$ cat src/rtl/id_ex_hazard.sv
// ID/EX pipeline register with load-use stall detection, branch flush and
// memory-hold freeze. Flushes arriving during a hold are remembered and applied on release.
module id_ex_hazard (
    input  logic        clk,
    input  logic        rst_n,
    input  logic        id_valid,
    input  logic [4:0]  id_rs,
    input  logic [4:0]  id_rt,
    input  logic [4:0]  id_rd,
    input  logic [31:0] id_rs_data,
    input  logic [31:0] id_rt_data,
    input  logic [31:0] id_imm,
    input  logic        id_regdst,
    input  logic        id_regwrite,
    input  logic        id_memread,
    input  logic        id_memwrite,
    input  logic        id_memtoreg,
    input  logic        id_alusrc,
    input  logic        id_uses_rt,
    input  logic [3:0]  id_aluop,
    input  logic        ex_flush,
    input  logic        mem_hold,
    output logic        ex_valid,
    output logic [4:0]  ex_rs,
    output logic [4:0]  ex_rt,
    output logic [4:0]  ex_rd,
    output logic [31:0] ex_rs_data,
    output logic [31:0] ex_rt_data,
    output logic [31:0] ex_imm,
    output logic        ex_regdst,
    output logic        ex_regwrite,
    output logic        ex_memread,
    output logic        ex_memwrite,
    output logic        ex_memtoreg,
    output logic        ex_alusrc,
    output logic [3:0]  ex_aluop,
    output logic        pc_write,
    output logic        ifid_write,
    output logic [15:0] stall_cnt,
    output logic        flush_pending,
    output logic [0:0]  dbg_state_o
);

    localparam logic [0:0] ST_RUN  = 1'b0;
    localparam logic [0:0] ST_HOLD = 1'b1;

    typedef struct packed {
        logic        valid;
        logic [4:0]  rs;
        logic [4:0]  rt;
        logic [4:0]  rd;
        logic [31:0] rs_data;
        logic [31:0] rt_data;
        logic [31:0] imm;
        logic        regdst;
        logic        regwrite;
        logic        memread;
        logic        memwrite;
        logic        memtoreg;
        logic        alusrc;
        logic [3:0]  aluop;
    } idex_t;

    logic [0:0]  state_q, state_d;
    logic        flush_pending_q, flush_pending_d;
    logic [15:0] stall_cnt_q, stall_cnt_d;
    idex_t       ex_q, ex_d, id_pkt;
    logic        lu, fl;

    // An invalid ID slot still carries its operands but never any side-effecting control.
    always_comb begin
        id_pkt          = '0;
        id_pkt.valid    = id_valid;
        id_pkt.rs       = id_rs;
        id_pkt.rt       = id_rt;
        id_pkt.rd       = id_rd;
        id_pkt.rs_data  = id_rs_data;
        id_pkt.rt_data  = id_rt_data;
        id_pkt.imm      = id_imm;
        id_pkt.regdst   = id_regdst   & id_valid;
        id_pkt.regwrite = id_regwrite & id_valid;
        id_pkt.memread  = id_memread  & id_valid;
        id_pkt.memwrite = id_memwrite & id_valid;
        id_pkt.memtoreg = id_memtoreg & id_valid;
        id_pkt.alusrc   = id_alusrc   & id_valid;
        id_pkt.aluop    = id_valid ? id_aluop : 4'd0;
    end

    assign lu = ex_q.valid & ex_q.memread & (ex_q.rt != 5'd0) & id_valid &
                ((ex_q.rt == id_rs) | (id_uses_rt & (ex_q.rt == id_rt)));
    assign fl = ex_flush | flush_pending_q;

    // pc_write/ifid_write are enables, not a handshake: high means the front end
    // may advance this cycle; they are purely combinational from state and inputs.
    always_comb begin
        state_d         = mem_hold ? ST_HOLD : ST_RUN;
        flush_pending_d = flush_pending_q;
        stall_cnt_d     = stall_cnt_q;
        ex_d            = ex_q;
        pc_write        = 1'b0;
        ifid_write      = 1'b0;
        if (mem_hold) begin
            flush_pending_d = flush_pending_q | ex_flush;
        end else begin
            flush_pending_d = 1'b0;
            if (fl) begin
                ex_d       = '0;
                pc_write   = 1'b1;
                ifid_write = 1'b1;
            end else if (lu) begin
                ex_d = '0;
                if (stall_cnt_q != 16'hFFFF) begin
                    stall_cnt_d = stall_cnt_q + 16'd1;
                end
            end else begin
                ex_d       = id_pkt;
                pc_write   = 1'b1;
                ifid_write = 1'b1;
            end
        end
        if (!rst_n) begin
            pc_write   = 1'b0;
            ifid_write = 1'b0;
        end
    end

    always_ff @(posedge clk or negedge rst_n) begin
        if (!rst_n) begin
            state_q         <= ST_RUN;
            flush_pending_q <= 1'b0;
            stall_cnt_q     <= 16'd0;
            ex_q            <= '0;
        end else begin
            state_q         <= state_d;
            flush_pending_q <= flush_pending_d;
            stall_cnt_q     <= stall_cnt_d;
            ex_q            <= ex_d;
        end
    end

    assign ex_valid      = ex_q.valid;
    assign ex_rs         = ex_q.rs;
    assign ex_rt         = ex_q.rt;
    assign ex_rd         = ex_q.rd;
    assign ex_rs_data    = ex_q.rs_data;
    assign ex_rt_data    = ex_q.rt_data;
    assign ex_imm        = ex_q.imm;
    assign ex_regdst     = ex_q.regdst;
    assign ex_regwrite   = ex_q.regwrite;
    assign ex_memread    = ex_q.memread;
    assign ex_memwrite   = ex_q.memwrite;
    assign ex_memtoreg   = ex_q.memtoreg;
    assign ex_alusrc     = ex_q.alusrc;
    assign ex_aluop      = ex_q.aluop;
    assign stall_cnt     = stall_cnt_q;
    assign flush_pending = flush_pending_q;
    assign dbg_state_o   = state_q;

endmodule
$ cat config.mk
export PLATFORM = ihp-sg13g2
export DESIGN_NAME = id_ex_hazard
export DESIGN_NICKNAME = d
export VERILOG_FILES = /design/src/rtl/id_ex_hazard.sv
export SDC_FILE = /design/constraint.sdc
export NUM_CORES = 1
export LEC_CHECK = 0
export ABC_AREA = 1
export BUFFER_PORTS_ARGS = -buffer_cell sg13g2_buf_4
export CAP_MARGIN = 20
export CORE_MARGIN = 20
export CORE_UTILIZATION = 49
export CTS_BUF_LIST = sg13g2_buf_8 sg13g2_buf_16
export DETAILED_ROUTE_END_ITERATION = 12
export PLACE_DENSITY = 0.82
export SYNTH_ARGS = -nofsm -noshare
export SYNTH_HDL_FRONTEND = slang
export SYNTH_SLANG_ARGS = --single-unit
$ cat constraint.sdc
create_clock -name clk -period 1.66 [get_ports clk]
set_input_delay 0.083 -clock clk [delete_from_list [all_inputs] [get_ports clk]]
set_output_delay 0.083 -clock clk [all_outputs]
set_load 0.02 [all_outputs]
* Yosys cells after proc, flatten, opt, wreduce, memory -nomap -nowiden
Cells that the tools add are included.
** Word-level totals
- Register bits :: 140
- Bits of input ports :: 127
- Output and inout bits :: 142
- Word-level logic and storage cells :: 47
** Cells by class
- $add $sub $neg :: 1
- Reduce and logical (&&, ||, !) cells :: 2
- Bitwise operators :: 15
- Multiplexer cells :: 9
- Equality and inequality tests :: 3
** Operators by type and width (count)
- 122-bit 2-to-1 mux :: 2
- 16-bit by 1-bit adder with 16-bit output, second input constant :: 1
- 16-bit != test, second input constant :: 1
- 1-bit bitwise AND :: 11
- 5-bit equality test :: 2
- 1-bit 2-to-1 mux :: 6
- 5-bit nonzero test :: 1
- 4-bit 2-to-1 mux :: 1
- 4-bit AND reduction :: 1
- 1-bit NOT :: 2
- 1-bit OR :: 2

* Depth between registers and ports, before layout
Gate-level depths: netlist (run 1).
- Depth in word-level cells :: 8
- Gate-level depth with buffers :: 12
- Gate-level depth less buffers :: 10

* Worst setup path before layout (run 1)
OpenSTA, ideal clock, no wires.
- Kind :: flip-flop to flip-flop
- Start :: register stall_cnt_q[0], in the netlist stall_cnt[0]
- End :: register stall_cnt_q[10], in the netlist stall_cnt[10]
- Data required time :: 1533 ps
- Period minus slack after synthesis :: 1438 ps
- Path buffers :: 2
- Stages on the path, launching flop included :: 12
- Path slack :: 222 ps
- Library setup time :: 127 ps
- Arrival time :: 1311 ps
- Cell sequence :: dfrbpq_1 nand2_2 nor3_2 nand4_1 nor3_2 nand3_1 nor3_2 nand3_1 buf_4 buf_16 nand2_2 xnor2_1
** Between the ends
- Cells in the longest elaborated chain, start to end :: 2
- Elaborated cells on any way between the ends :: 3
- Classes of those cells :: add/sub: 1; eq/ne: 1; reduce/logical: 1
** Ends and longest elaborated chain
- start: declaration :: line 66 : logic [15:0] stall_cnt_q, stall_cnt_d;
- start signal: assignment :: line 136 : stall_cnt_q <= stall_cnt_d;
- branches (longest 2 deep; another with 16-bit by 1-bit adder with 16-bit output)
Several ways; the timed one is not identified.
A chain may end at the register's enable or synchronous reset.

* Final worst setup path (run 1)
- Start :: register ex_q, in the netlist ex_rt[4]
- End :: output ifid_write
** Between the ends
- Cells in the longest elaborated chain, start to end :: 8
- Elaborated cells on any way between the ends :: 12
- Classes of those cells :: eq/ne: 2; mux: 4; bitwise: 5; reduce/logical: 1
** Ends and longest elaborated chain
- start: declaration :: line 67 : idex_t ex_q, ex_d, id_pkt;
- start signal: assignment :: line 132 : ex_q <= '0;
- start signal: assignment :: line 137 : ex_q <= ex_d;
- 5-bit equality test or 5-bit nonzero test (tied branches) :: line 90, 89
- 1-bit bitwise AND (on tied branches) :: line 90, 89
- 1-bit OR or 1-bit bitwise AND (tied branches) :: line 90, 89
- 1-bit bitwise AND * :: line 89 : assign lu = ex_q.valid & ex_q.memread & (ex_q.rt != 5'd0) & id_valid &
- 1-bit 2-to-1 mux * :: line 110 : end else if (lu) begin
- 1-bit 2-to-1 mux * :: line 106 : if (fl) begin
- 1-bit 2-to-1 mux * :: line 102 : if (mem_hold) begin
- 1-bit 2-to-1 mux * :: line 121 : if (!rst_n) begin
- end: declaration :: line 38 : output logic ifid_write,
Every way passes the cells marked *; elsewhere a longest branch is shown, timed or not.

==> results of run 1 <==
-- routing by layer --
| metal | vias up | track usage, % |
|---|---|---|
| Metal1 | 3086 | - |
| Metal2 | 3181 | 36.85 |
| Metal3 | 387 | 20.13 |
| Metal4 | 8 | 0.6589 |
| Metal5 | - | 0 |
-- how the worst min path moves through the flow --
stage | to | slack, ns | depth (start not counted)
floorplan | dbg_state_o | 0.12 | 0
global placement | dbg_state_o | 0.20 | 1
detailed placement | dbg_state_o | 0.20 | 1
CTS | ex_memread | 0.02 | 3
global route | ex_aluop[2] | 0.05 | 3
finish | ex_aluop[2] | 0.06 | 3
-- final cells by class --
| type | instances | area share [%] |
|---|---|---|
| clock inverter | 12 | 0.3476 |
| clock buffer | 49 | 8.004 |
| multi-input combinational | 342 | 15.85 |
| sequential | 140 | 36.57 |
| inverter | 132 | 3.833 |
| timing repair buffer | 472 | 35.39 |
-- cells in the mapped netlist (all sizes together), types with 2 or more instances --
cell type	n
nand2	150
dfrbpq	140
inv	132
o21ai	126
buf	32
xnor2	14
nand3	10
nor2	10
nor2b	8
nor3	5
and2	4
xor2	4
nand4	3
a21oi	2
and3	2
-- cell families after synthesis --
logic type,count (synthesis),share of synthesized area (%)
buf+inv,164,9.270
compound gates,130,10.93
flops,140,63.25
simple gates,194,14.14
xor+xnor,18,2.410
-- report_power, final --
group          internal (W)  switching, W
Clock               0.00288       0.00130
Combinational      0.000588      0.000503
Sequential          0.00482     0.0000984
Total               0.00828       0.00190
-- flip-flops by register name, indices dropped and copies added (netlist names), 4 cells and up --
register / count
ex_imm: 32
stall_cnt: 16
ex_rt_data: 32
ex_rt: 5
ex_rd: 5
ex_rs_data: 32
ex_rs: 5
ex_aluop: 4
-- worst max-delay path, cell delays in order, from the launching register on --
cell      delay (ns)
dfrbpq_2        0.21
inv_2           0.05
nor2_1          0.04
nor3_1          0.11
nand2_1         0.07
o21ai_1         0.14
nand2_1         0.10
buf_2           0.11
o21ai_1         0.11
nor2_1          0.09
buf_4           0.11
-- metrics by stage --
stage                     hold WS (ns)  cell area [um2]  utilization, %  setup slack, ns
after floorplan                 0.1152            10840               -           0.2220
after global placement          0.2040            15130           71.04           0.1586
after detailed placement        0.2046            15130           71.04          0.07159
after CTS                      0.02275            18710           87.83          0.04562
after global routing           0.05181            18790           88.20         -0.07183
final                          0.05774            18790           88.20          0.05457
-- what timing repair did --
item	4_1_cts	5_1_grt
setup buffers	0	8
hold endpoints to repair	124	0
endpoints found under the setup margin	0	31
gates resized for setup	0	12
hold buffers	123	0
==> out/results.txt, run 1 <==
At the pin with the least slew margin, the transition time is 0.3662 ns. The tool flagged a number of max-cap violations equal to 0. Filler-free cell count of the finished design: 1,147. The number of cells on the worst reg-to-reg path was 11; the peak fanout along the critical path was 4. The number of detailed-routing iterations run before antenna repair is 4. After detailed routing, the Metal3 layer carries 15,580 um of wire.

STA classifies the critical path startpoint as a flip-flop. The worst setup path endpoint was ifid_write. The min-delay analysis places its worst path in the category in -> reg.

In the final routing, the length of wire on Metal2 measures 19,360 um. The worst-case IR drop observed on VDD is 10.35 mV. The run gives 0 as the number of antenna repair diodes. The number of cell rows was 38. Number of synthesis warnings: 1.

The number of buffers created by CTS is 49, and the final-report hold violation count is 0. The shortest clock period the worst path allows after layout is 1.605 ns, and the final layout net count is 1,264. The number of slew-limit violations in the final report was 0.

Clock-pin slew was measured on the worst setup and hold paths at 0.03 ns. The library cell used most frequently in the layout, excluding fill and tap cells, is buf_4. Detailed placement ended at an HPWL of 22,660 um. In this run the worst setup path begins at ex_rt[4]. After detailed routing, the average wire length per cell comes to 32.77 um.

TritonCTS built the clock tree. The run gives 0.37 ns as the latest clock arrival within the worst-skew pair. Wires add up to 37,590 um. In the final timing run, aggregate negative setup slack is 0 ns. The logs give 0.03563 mm2 for the area enclosed by the die boundary and 6,662 for the count of vias placed by the detailed router. Total power for the finished layout comes to 0.01019 W. The most used flip-flop cell after synthesis is dfrbpq_1. Clock net sink count: 140.

The tools report the leakage power as 406.2 nW. The max-fanout violation count is 1. The tools report the post-synthesis cell count as 646.

The number of different library cells used by synthesis comes to 24. In this run the critical register-to-register path is launched from stall_cnt[2]. The worst register-to-register path ends at stall_cnt[2]. The run gives 0 as the initial antenna violation count.

The run gives 0 as the remaining global-route overflow. Critical path class: reg -> out. The tools report the beginning of the worst hold path as id_valid. The post-synthesis average cell area was 16.78 um2. The first global-routing pass estimated 54,940 um of wire. For the worst setup path, the data required time is 1.58 ns. The power per cell area came out at 542.1 mW/mm2. Counting every net in the synthesized netlist gives 773.

The die is 188.8 um wide. The post-synthesis register bit count came out at 140. For the synthesized area, the log shows 0.01084 mm2.

The number of buffers added on ports is 268, and the area share of the leading cell type in the synthesized netlist is 63.25%. Summing all multi-input logic gate instances after layout gives 0.002979 mm2. The post-route clock skew is 0.01326 ns.

The number of top-level pins was 269. The flow ran to the end, but the final reports show violations. Setup violations remaining at the end of the flow were counted as 0.

The pin count of the biggest net entering global routing was 17; the maximum clock rate was 622.9 MHz. The run gives 13.90% as the total routing usage reported by global routing. The number of H-tree levels came out at 5. The final reports fail on fanout limit. Dividing the detail-routed via count by the number of cells gives 5.808.

The logs give 0 for the final routed DRC violation total and 549 for the DRC violation total after the first TritonRoute iteration. Sorting the synthesized cells by area gives the leading types as dfrbpq_1 (63%), o21ai_1 (11%), nand2_1 (9.6%). The area overhead of the layout relative to synthesis is 73.31%.

The flow inserted 0 tap cells. Of all cell types, the one taking the most synthesized area is dfrbpq_1. The run gives 1.52 ns as the critical path data arrival time. Cells with a size suffix above 1 make up 31.30% of the layout. Measured along the y axis, the die boundary spans 188.8 um. In the layout the commonest cells are buf_4 (269), inv_1 (143), nand2_1 (143). In this run the clock root is driven by a buf_8. The layout has 536 filler cells.

For the via count of the first global-routing pass, the log shows 6,670. The worst register-to-register path has a setup slack of 0.12 ns. Initial core utilization: 50.89%. The final period utilization works out to 96.71%.

In the detailed route, the total length drawn on Metal4 is 2596 um. In this run, placement finished with an instance count of 955. The register area share after synthesis was 63.25%. STA classifies the critical path endpoint as an output port. After detailed routing, no signal wire sits above Metal5. The tightest slew margin relative to the limit was 85.39%; the core area was 0.02130 mm2. The area occupied by registers is 0.006873 mm2, and the deepest clock path buffer count is 3.

The final estimated routing congestion in global placement is 0.6019, and the post-detailed-route count of antenna-violating nets is 0.
No activity file was read; power rests on OpenSTA's default activity.
==> inputs of run 2 (changes only) <==
--- a/config.mk
+++ b/config.mk
@@ -5,14 +5,14 @@
 export SDC_FILE = /design/constraint.sdc
 export NUM_CORES = 1
 export LEC_CHECK = 0
-export ABC_AREA = 1
+export ABC_AREA = 0
 export BUFFER_PORTS_ARGS = -buffer_cell sg13g2_buf_4
 export CAP_MARGIN = 20
 export CORE_MARGIN = 20
 export CORE_UTILIZATION = 49
 export CTS_BUF_LIST = sg13g2_buf_8 sg13g2_buf_16
 export DETAILED_ROUTE_END_ITERATION = 12
-export PLACE_DENSITY = 0.82
+export PLACE_DENSITY = 0.94
 export SYNTH_ARGS = -nofsm -noshare
 export SYNTH_HDL_FRONTEND = slang
 export SYNTH_SLANG_ARGS = --single-unit
==> run 2 against run 1 <==
Against the previous run:
- the run still ends with fanout limit unresolved
- clock power is essentially flat
- synthesized cell count shrank 23%
- sequential share of layout area grew 0.51 points
- largest power group unchanged
- critical endpoint is now ex_rs_data[12]
- highest routed layer unchanged
==> out/results.txt, run 2 <==
After synthesis, the mean cell area works out to 21.85 um2. The Metal4 layer wire length in the routed design was 2478 um. STA classifies the critical path endpoint as a flip-flop.

The count of fill cells added during filler insertion is 579. The synthesized design contains 140 register bits. The fraction of final layout cells sized beyond drive strength 1 was 33.40%; the peak fanout along the critical path was 8. The logs give 1.80 ns for the critical path data arrival time and 0 for the number of antenna repair diodes.

The checks that failed: fanout limit. The number of synthesis warnings was 1. The most common cell after layout, fill and taps aside is buf_4. For this run, the post-layout net count is 1,108. The post-CTS setup-driven buffer insertion count came out at 0. The clock net sink count is 140, and the number of buffers added on ports is 268. Number of H-tree levels: 5. The run finished, with violations left. The worst setup path is launched from a flip-flop.

Summed over all instances, the cell type with the most area after synthesis is dfrbpq_1. TritonCTS built the clock tree. The number of tap cells added at floorplan is 0. Sorting the synthesized cells by area gives the leading types as dfrbpq_1 (63%), a21o_1 (14%), and2_1 (10%). For the routed wire length on Metal3, the log shows 13,360 um. The worst hold-check path type is in -> reg. In this run the remaining antenna-violating nets after routing total 0.

The power per cell area works out to 549.2 mW/mm2. The routed design has 36,950 um of wire. Setup slack closes at 0.1001 ns.

Summed over all layers, the global routing overflow is 0. The chip width is 189.0 um. Across the VDD grid, the largest voltage drop is 18.97 mV. Counting instances in the post-synthesis netlist gives the leading cell types as dfrbpq_1 (140), a21o_1 (122), and2_1 (122), xor2_1 (16), buf_1 (15). The cell count after synthesis came out at 498. Summed over all cells, the static leakage comes to 422.7 nW. Measured on the finished design, the core utilization comes to 86.52%. Summed over all failing endpoints, the final setup total negative slack is 0 ns. Setup violations remaining at the end of the flow were counted as 0. The cell area that synthesis handed to floorplanning was 0.01088 mm2. The worst pin sits at a relative slew slack of 88.18%. The number of distinct library cells after synthesis was 31; the worst setup slack before clock tree synthesis was 0.1797 ns. The synthesized design devotes to its leading area cell type 63.02% of total area.

Relative to the synthesized area, the layout overhead comes to 69.92%. The via count of the first global-routing pass is 6,187. Setup repair after global routing left no endpoint under its margin. Clock tree synthesis selected as its root buffer the cell buf_8. The initial antenna violation count was 0; the clock slew at the register clock pins of the worst setup and hold paths was 0.03 ns. For the worst setup path, the data required time is 1.90 ns. The number of slew-limit violations in the final report is 0.

For the area enclosed by the die boundary, the log shows 0.03573 mm2. Buffers inserted during clock tree synthesis total 49. The logs give 0.36 ns for the latest clock arrival within the worst-skew pair and 6,096 for the count of vias placed by the detailed router.

The commonest register cell after synthesis was dfrbpq_1. The final estimated routing congestion in global placement was 0.6356; the final period utilization was 93.97%. After detailed routing, the average wire length per cell comes to 37.29 um. In the final routing, the length of wire on Metal2 measures 21,110 um. The tools report the final-report hold violation count as 0. The logs give 1 for the max-fanout violation count and 17 for the pin count of the biggest net entering global routing.

Timing would allow up to 641.1 MHz. The tools report the post-route clock skew as 0.008101 ns. Number of top-level pins: 269. Deepest clock path buffer count: 3. The via density per instance was 6.151; the register area share after synthesis was 63.02%.

The slew at the pin with the worst max-slew slack was 0.2963 ns; the number of cell rows was 38. The pre-antenna-repair detailed-routing pass consisted of 5 iterations. The smallest clock period supported by the final layout is computed as 1.560 ns.

The synthesized net count was 625; the vertical extent of the die was 189.0 um. In the routed design, unresolved DRC markers number 0. The top cell types in the final layout, fill and taps aside, are buf_4 (268), dfrbpq_1 (140), dlygate4sd3_1 (124). The initial utilization of the core area, before any placement, comes to 50.92%. Global routing used 13.70% of the available tracks across all layers.

Detailed placement ended at an HPWL of 23,080 um. The most frequently used cell type in the post-synthesis netlist is dfrbpq_1. The logs give 0 for the count of maximum capacitance violations and 53,810 um for the global-route wire length before repair. The core region is 0.02137 mm2. The detailed router finished its first iteration with 465 violations. Critical path class: reg -> reg.
## run 2: changes by cell type in the layout (fill, tap and decap cells not counted), sizes merged, moves of 8 or more
cell   delta
xnor2     -8
and2    +118
a21o    +121
buf      -10
inv     -122
nand3     -8
o21ai   -125
nand2   -146
xor2     +12
## run 2: cells by family (layout without fill, tap and decap cells)
kind of cell              count (synthesis)  count (layout)  share of synthesized area [%]
and+or+nand+nor                         167             167                          14.72
buffers and inverters                    41             534                          4.401
xor gates and xnor gates                 22              22                          2.934
muxes                                     2               2                         0.3334
AOI/OAI and AO/OA                       126             126                          14.59
DFF                                     140             140                          63.02
## run 2: critical path, cell delays in order, from the launching register on
cell and delay, ns:
dfrbpq_1 0.25, xor2_1 0.16, nor3_1 0.08, a22oi_1 0.14, nor2_2 0.11, nor2_2 0.16, buf_2 0.19, buf_1 0.19
a21o_1 0.16
## run 2: repair_timing
| action | CTS | global route |
|---|---|---|
| endpoints found under the hold margin | 125 | 0 |
| setup endpoints to repair | 0 | 35 |
| gates resized for setup | 0 | 2 |
| hold buffers | 124 | 0 |
## run 2: layer usage
layer   part of all wire (%)  track usage (%)  up-vias
Metal1                     -                -     2772
Metal2                    57            39.05     3029
Metal5                0.0081                0        -
Metal3                    36            17.21      293
Metal4                   6.7            1.305        2
## run 2: through the flow
stage	power, W	hold WS [ns]	cell area [um2]	cells
4_1_cts	0.01006	0.07387	18480	991
5_1_grt	0.01040	0.1378	18490	991
6_report	0.01016	0.1245	18490	991
3_3_place_gp	0.005742	0.2700	14890	806
3_5_place_dp	0.005775	0.2712	14890	806
2_1_floorplan	0.005226	0.1152	10880	498
## run 2: path summary, 6_finish.rpt
| path | depth (start not counted) | from | slack, ns | to |
|---|---|---|---|---|
| min reg2reg | 1 | stall_cnt[9] | 0.30 | stall_cnt[9] |
| max in group asynchronous | 5 | rst_n | 0.68 | ex_rs_data[24] |
| max reg2reg | 8 | ex_rt[1] | 0.10 | ex_rs_data[12] |
| min in group asynchronous | 2 | rst_n | 0.32 | ex_rt_data[7] |
| max | 8 | ex_rt[1] | 0.10 | ex_rs_data[12] |
| min | 5 | id_valid | 0.12 | ex_valid |
## run 2: power breakdown
group / switching [W] / internal, W
logic: 0.000458 / 0.000633
clock network: 0.00129 / 0.00288
registers: 0.0000989 / 0.00480
total: 0.00185 / 0.00830
## run 2: final cells by class
| cell class | count | area [um2] | share of cell area [%] |
|---|---|---|---|
| Clock buffer | 49 | 1504 | 8.134 |
| Clock inverter | 12 | 65.32 | 0.3532 |
| Inverter | 10 | 54.43 | 0.2943 |
| Multi-Input combinational cell | 317 | 3556 | 19.23 |
| Sequential cell | 140 | 6858 | 37.09 |
| Timing Repair Buffer | 463 | 6454 | 34.90 |
==> inputs of run 3 (changes only) <==
--- a/config.mk
+++ b/config.mk
@@ -13,6 +13,7 @@
 export CTS_BUF_LIST = sg13g2_buf_8 sg13g2_buf_16
 export DETAILED_ROUTE_END_ITERATION = 12
 export PLACE_DENSITY = 0.94
+export SETUP_SLACK_MARGIN = 0.15
 export SYNTH_ARGS = -nofsm -noshare
 export SYNTH_HDL_FRONTEND = slang
 export SYNTH_SLANG_ARGS = --single-unit
==> run 3 against run 2 <==
Against the previous run:
- the flow still finishes with violations (fanout limit)
- first-iteration DRC count is 6.7% lower
- utilization is 0.50 points higher
- clock-buffer cell count stayed put
- cell count is 0.81% higher
- non-clock buffer count is 8 higher
- clock skew hardly changed
- hold slack worse by 0.0098 ns
- fmax is 5.4% higher
- total power is 0.18% higher
- cell area is 0.58% higher
- routed wire length is 0.88% higher
- sequential power hardly changed
- critical path type unchanged
- critical endpoint is now ex_imm[8]
- largest cell class unchanged
==> out/results.txt, run 3 (synthesis results as in run 2) <==
Across the VDD grid, the largest voltage drop is 18.98 mV. After detailed routing, the average wire length per cell comes to 37.32 um. The H-tree was split into 5 levels. For this run, design rule violations remaining after detail routing come to 0. In the layout the commonest cells are buf_4 (273), dfrbpq_1 (138), dlygate4sd3_1 (124). The worst hold path terminates at ex_valid. The worst hold-check path type was in -> reg. In this run the register-to-register setup slack is 0.18 ns. The initial antenna violation count is 0, and the max-fanout violation count is 1. In this run, the number of DRC markers left after iteration 0 of detailed routing was 434. The worst setup path is launched from a flip-flop. Measured along the y axis, the die boundary spans 189.0 um.

The post-route clock skew is 0.008252 ns. The total routing usage reported by global routing is 13.70%. For the number of slew-limit violations in the final report, the log shows 0. The via density per instance was 6.127. The run gives 6,187 as the via count of the first global-routing pass. The flow ran to the end, but the final reports show violations.

Setup repair after global routing could not meet its margin everywhere. For the filler-free cell count of the finished design, the log shows 999. The final period utilization works out to 89.14%. The checks that failed: fanout limit.

Setup violations remaining at the end of the flow were counted as 0. The critical path class was reg -> reg. The endpoint identified for the worst register-to-register timing path is ex_imm[8]. The floorplan step set the die width to 189.0 um. Counting cells, the worst reg-to-reg path comes to 7. The tool flagged a number of max-cap violations equal to 0. The finished layout cell area is 0.01860 mm2, and the number of detailed-routing iterations run before antenna repair is 7. The library cell used most frequently in the layout, excluding fill and tap cells, is buf_4. The final route contains 6,121 vias. The final-report hold violation count came out at 0. Number of tap cells added at floorplan: 0. Power spread over the standard cell area amounts to 547.0 mW/mm2. In this run the clock root is driven by a buf_8. The worst hold path cell count came out at 5.

The tightest hold path in the finished design has a slack of 0.1147 ns. The logs give 23,080 um for the HPWL after detailed placement and 17 for the pin count of the biggest net entering global routing. The core region is 0.02137 mm2. The shortest clock period the worst path allows after layout came out at 1.480 ns. TritonCTS built the clock tree. In this run the core area contains 38 standard-cell rows.

In the final design database the tool counted 1,116 nets. The clock net sink count is 140. The congestion estimate from routability-driven global placement came to 0.6356. After routing, the total negative slack on setup checks comes to 0 ns. No sink is reached through more buffers than the 3 on the longest clock path.

Including well taps, the total number of placed cells is 806. Summing all placed instances gives a cell area of 0.01489 mm2. The final wirelength is 37,280 um.

The critical path endpoint category was a flip-flop. The detail route stage leaves a number of antenna-violating nets equal to 0. During I/O placement, the number of pins put on the boundary was 269. 0 antenna diodes ended up in the layout. Beginning of the worst hold path: id_valid. The initial core utilization is 50.92%, and the maximum clock rate is 675.8 MHz.

The sequential cells in the finished layout cover a total of 0.006862 mm2. Clock-pin slew was measured on the worst setup and hold paths at 0.03 ns. For the pin with the worst max-slew slack, the measured transition is 0.2786 ns. Area overhead of the layout relative to synthesis: 70.91%. The peak fanout along the critical path was 7; the critical path required time was 1.90 ns.

The run gives 88.89% as the tightest slew margin relative to the limit. The source of the worst register-to-register timing path is ex_rt[0]. The count of fill cells added during filler insertion was 566; the critical path data arrival time was 1.72 ns. The logs give 0.003556 mm2 for the combined area of the multi-input logic cells and 419.8 nW for the leakage power. The latest clock arrival within the worst-skew pair was 0.36 ns; the number of buffers added on ports was 268. For this run the aggregate overflow at the end of global routing stands at 0.

The die covers 0.03573 mm2. For the global-route wire length before repair, the log shows 53,810 um. TritonCTS created 49 clock buffers. The fraction of final layout cells sized beyond drive strength 1 is 34.33%.
run 3: cell types whose count changed in the layout (fill, tap and decap cells not counted):
cell      change
buf_1         -2
buf_2         +5
dfrbpq_1      -2
buf_4         +5
dfrbpq_2      +2
run 3: repair_timing:
item                                    4_1_cts  5_1_grt
hold endpoints to repair                    125        0
setup buffers                                 0        8
gates resized for setup                       0       16
hold buffers                                124        0
endpoints found under the setup margin        0      101
run 3: critical path, stage by stage (launching register included):
cell      delay, ns
dfrbpq_1       0.22
or4_1          0.23
o21ai_1        0.16
nor2_2         0.10
nor2_2         0.17
buf_4          0.18
buf_1          0.15
a21o_1         0.15
run 3: worst max-delay path by stage:
stage	depth (start not counted)	slack [ns]	start	endpoint
after CTS	8	0.15	ex_rt[0]	ex_rs_data[7]
after floorplan	7	0.39	stall_cnt[1]	stall_cnt[13]
after detailed placement	8	0.18	ex_rt[0]	ex_rs_data[3]
after global routing	7	0.07	stall_cnt[8]	stall_cnt[2]
final	7	0.18	ex_rt[0]	ex_imm[8]
after global placement	8	0.25	ex_rt[0]	ex_rs_data[7]
run 3: cell type report:
class                   count  share of cell area (%)
flip-flops and latches    140                   36.89
clock buffers              49                   8.087
repair buffers            471                   35.26
clock inverters            12                  0.3512
inverters                  10                  0.2927
multi-input cells         317                   19.12
run 3: power breakdown:
part / switching, W / total (W) / internal, W
clock: 0.00131 / 0.00418 / 0.00288
combinational: 0.000460 / 0.00110 / 0.000638
sequential: 0.0000985 / 0.00490 / 0.00480
run 3: stage by stage:
stage	util, %	power, W	setup slack (ns)
6_report	87.02	0.01017	0.1803
5_1_grt	87.02	0.01041	0.06500
4_1_cts	86.46	0.01006	0.1509
3_5_place_dp	69.64	0.005775	0.1797
3_3_place_gp	69.64	0.005742	0.2512
2_1_floorplan	-	0.005226	0.3926
run 3: metal layers:
metal | routed length (um) | GRT usage (%) | vias up | share of wire (%)
Metal5 | 10 | 0 | - | 0.027
Metal2 | 21250 | 39.05 | 3032 | 57
Metal3 | 13450 | 17.21 | 299 | 36
Metal1 | - | - | 2786 | -
Metal4 | 2567 | 1.305 | 4 | 6.9
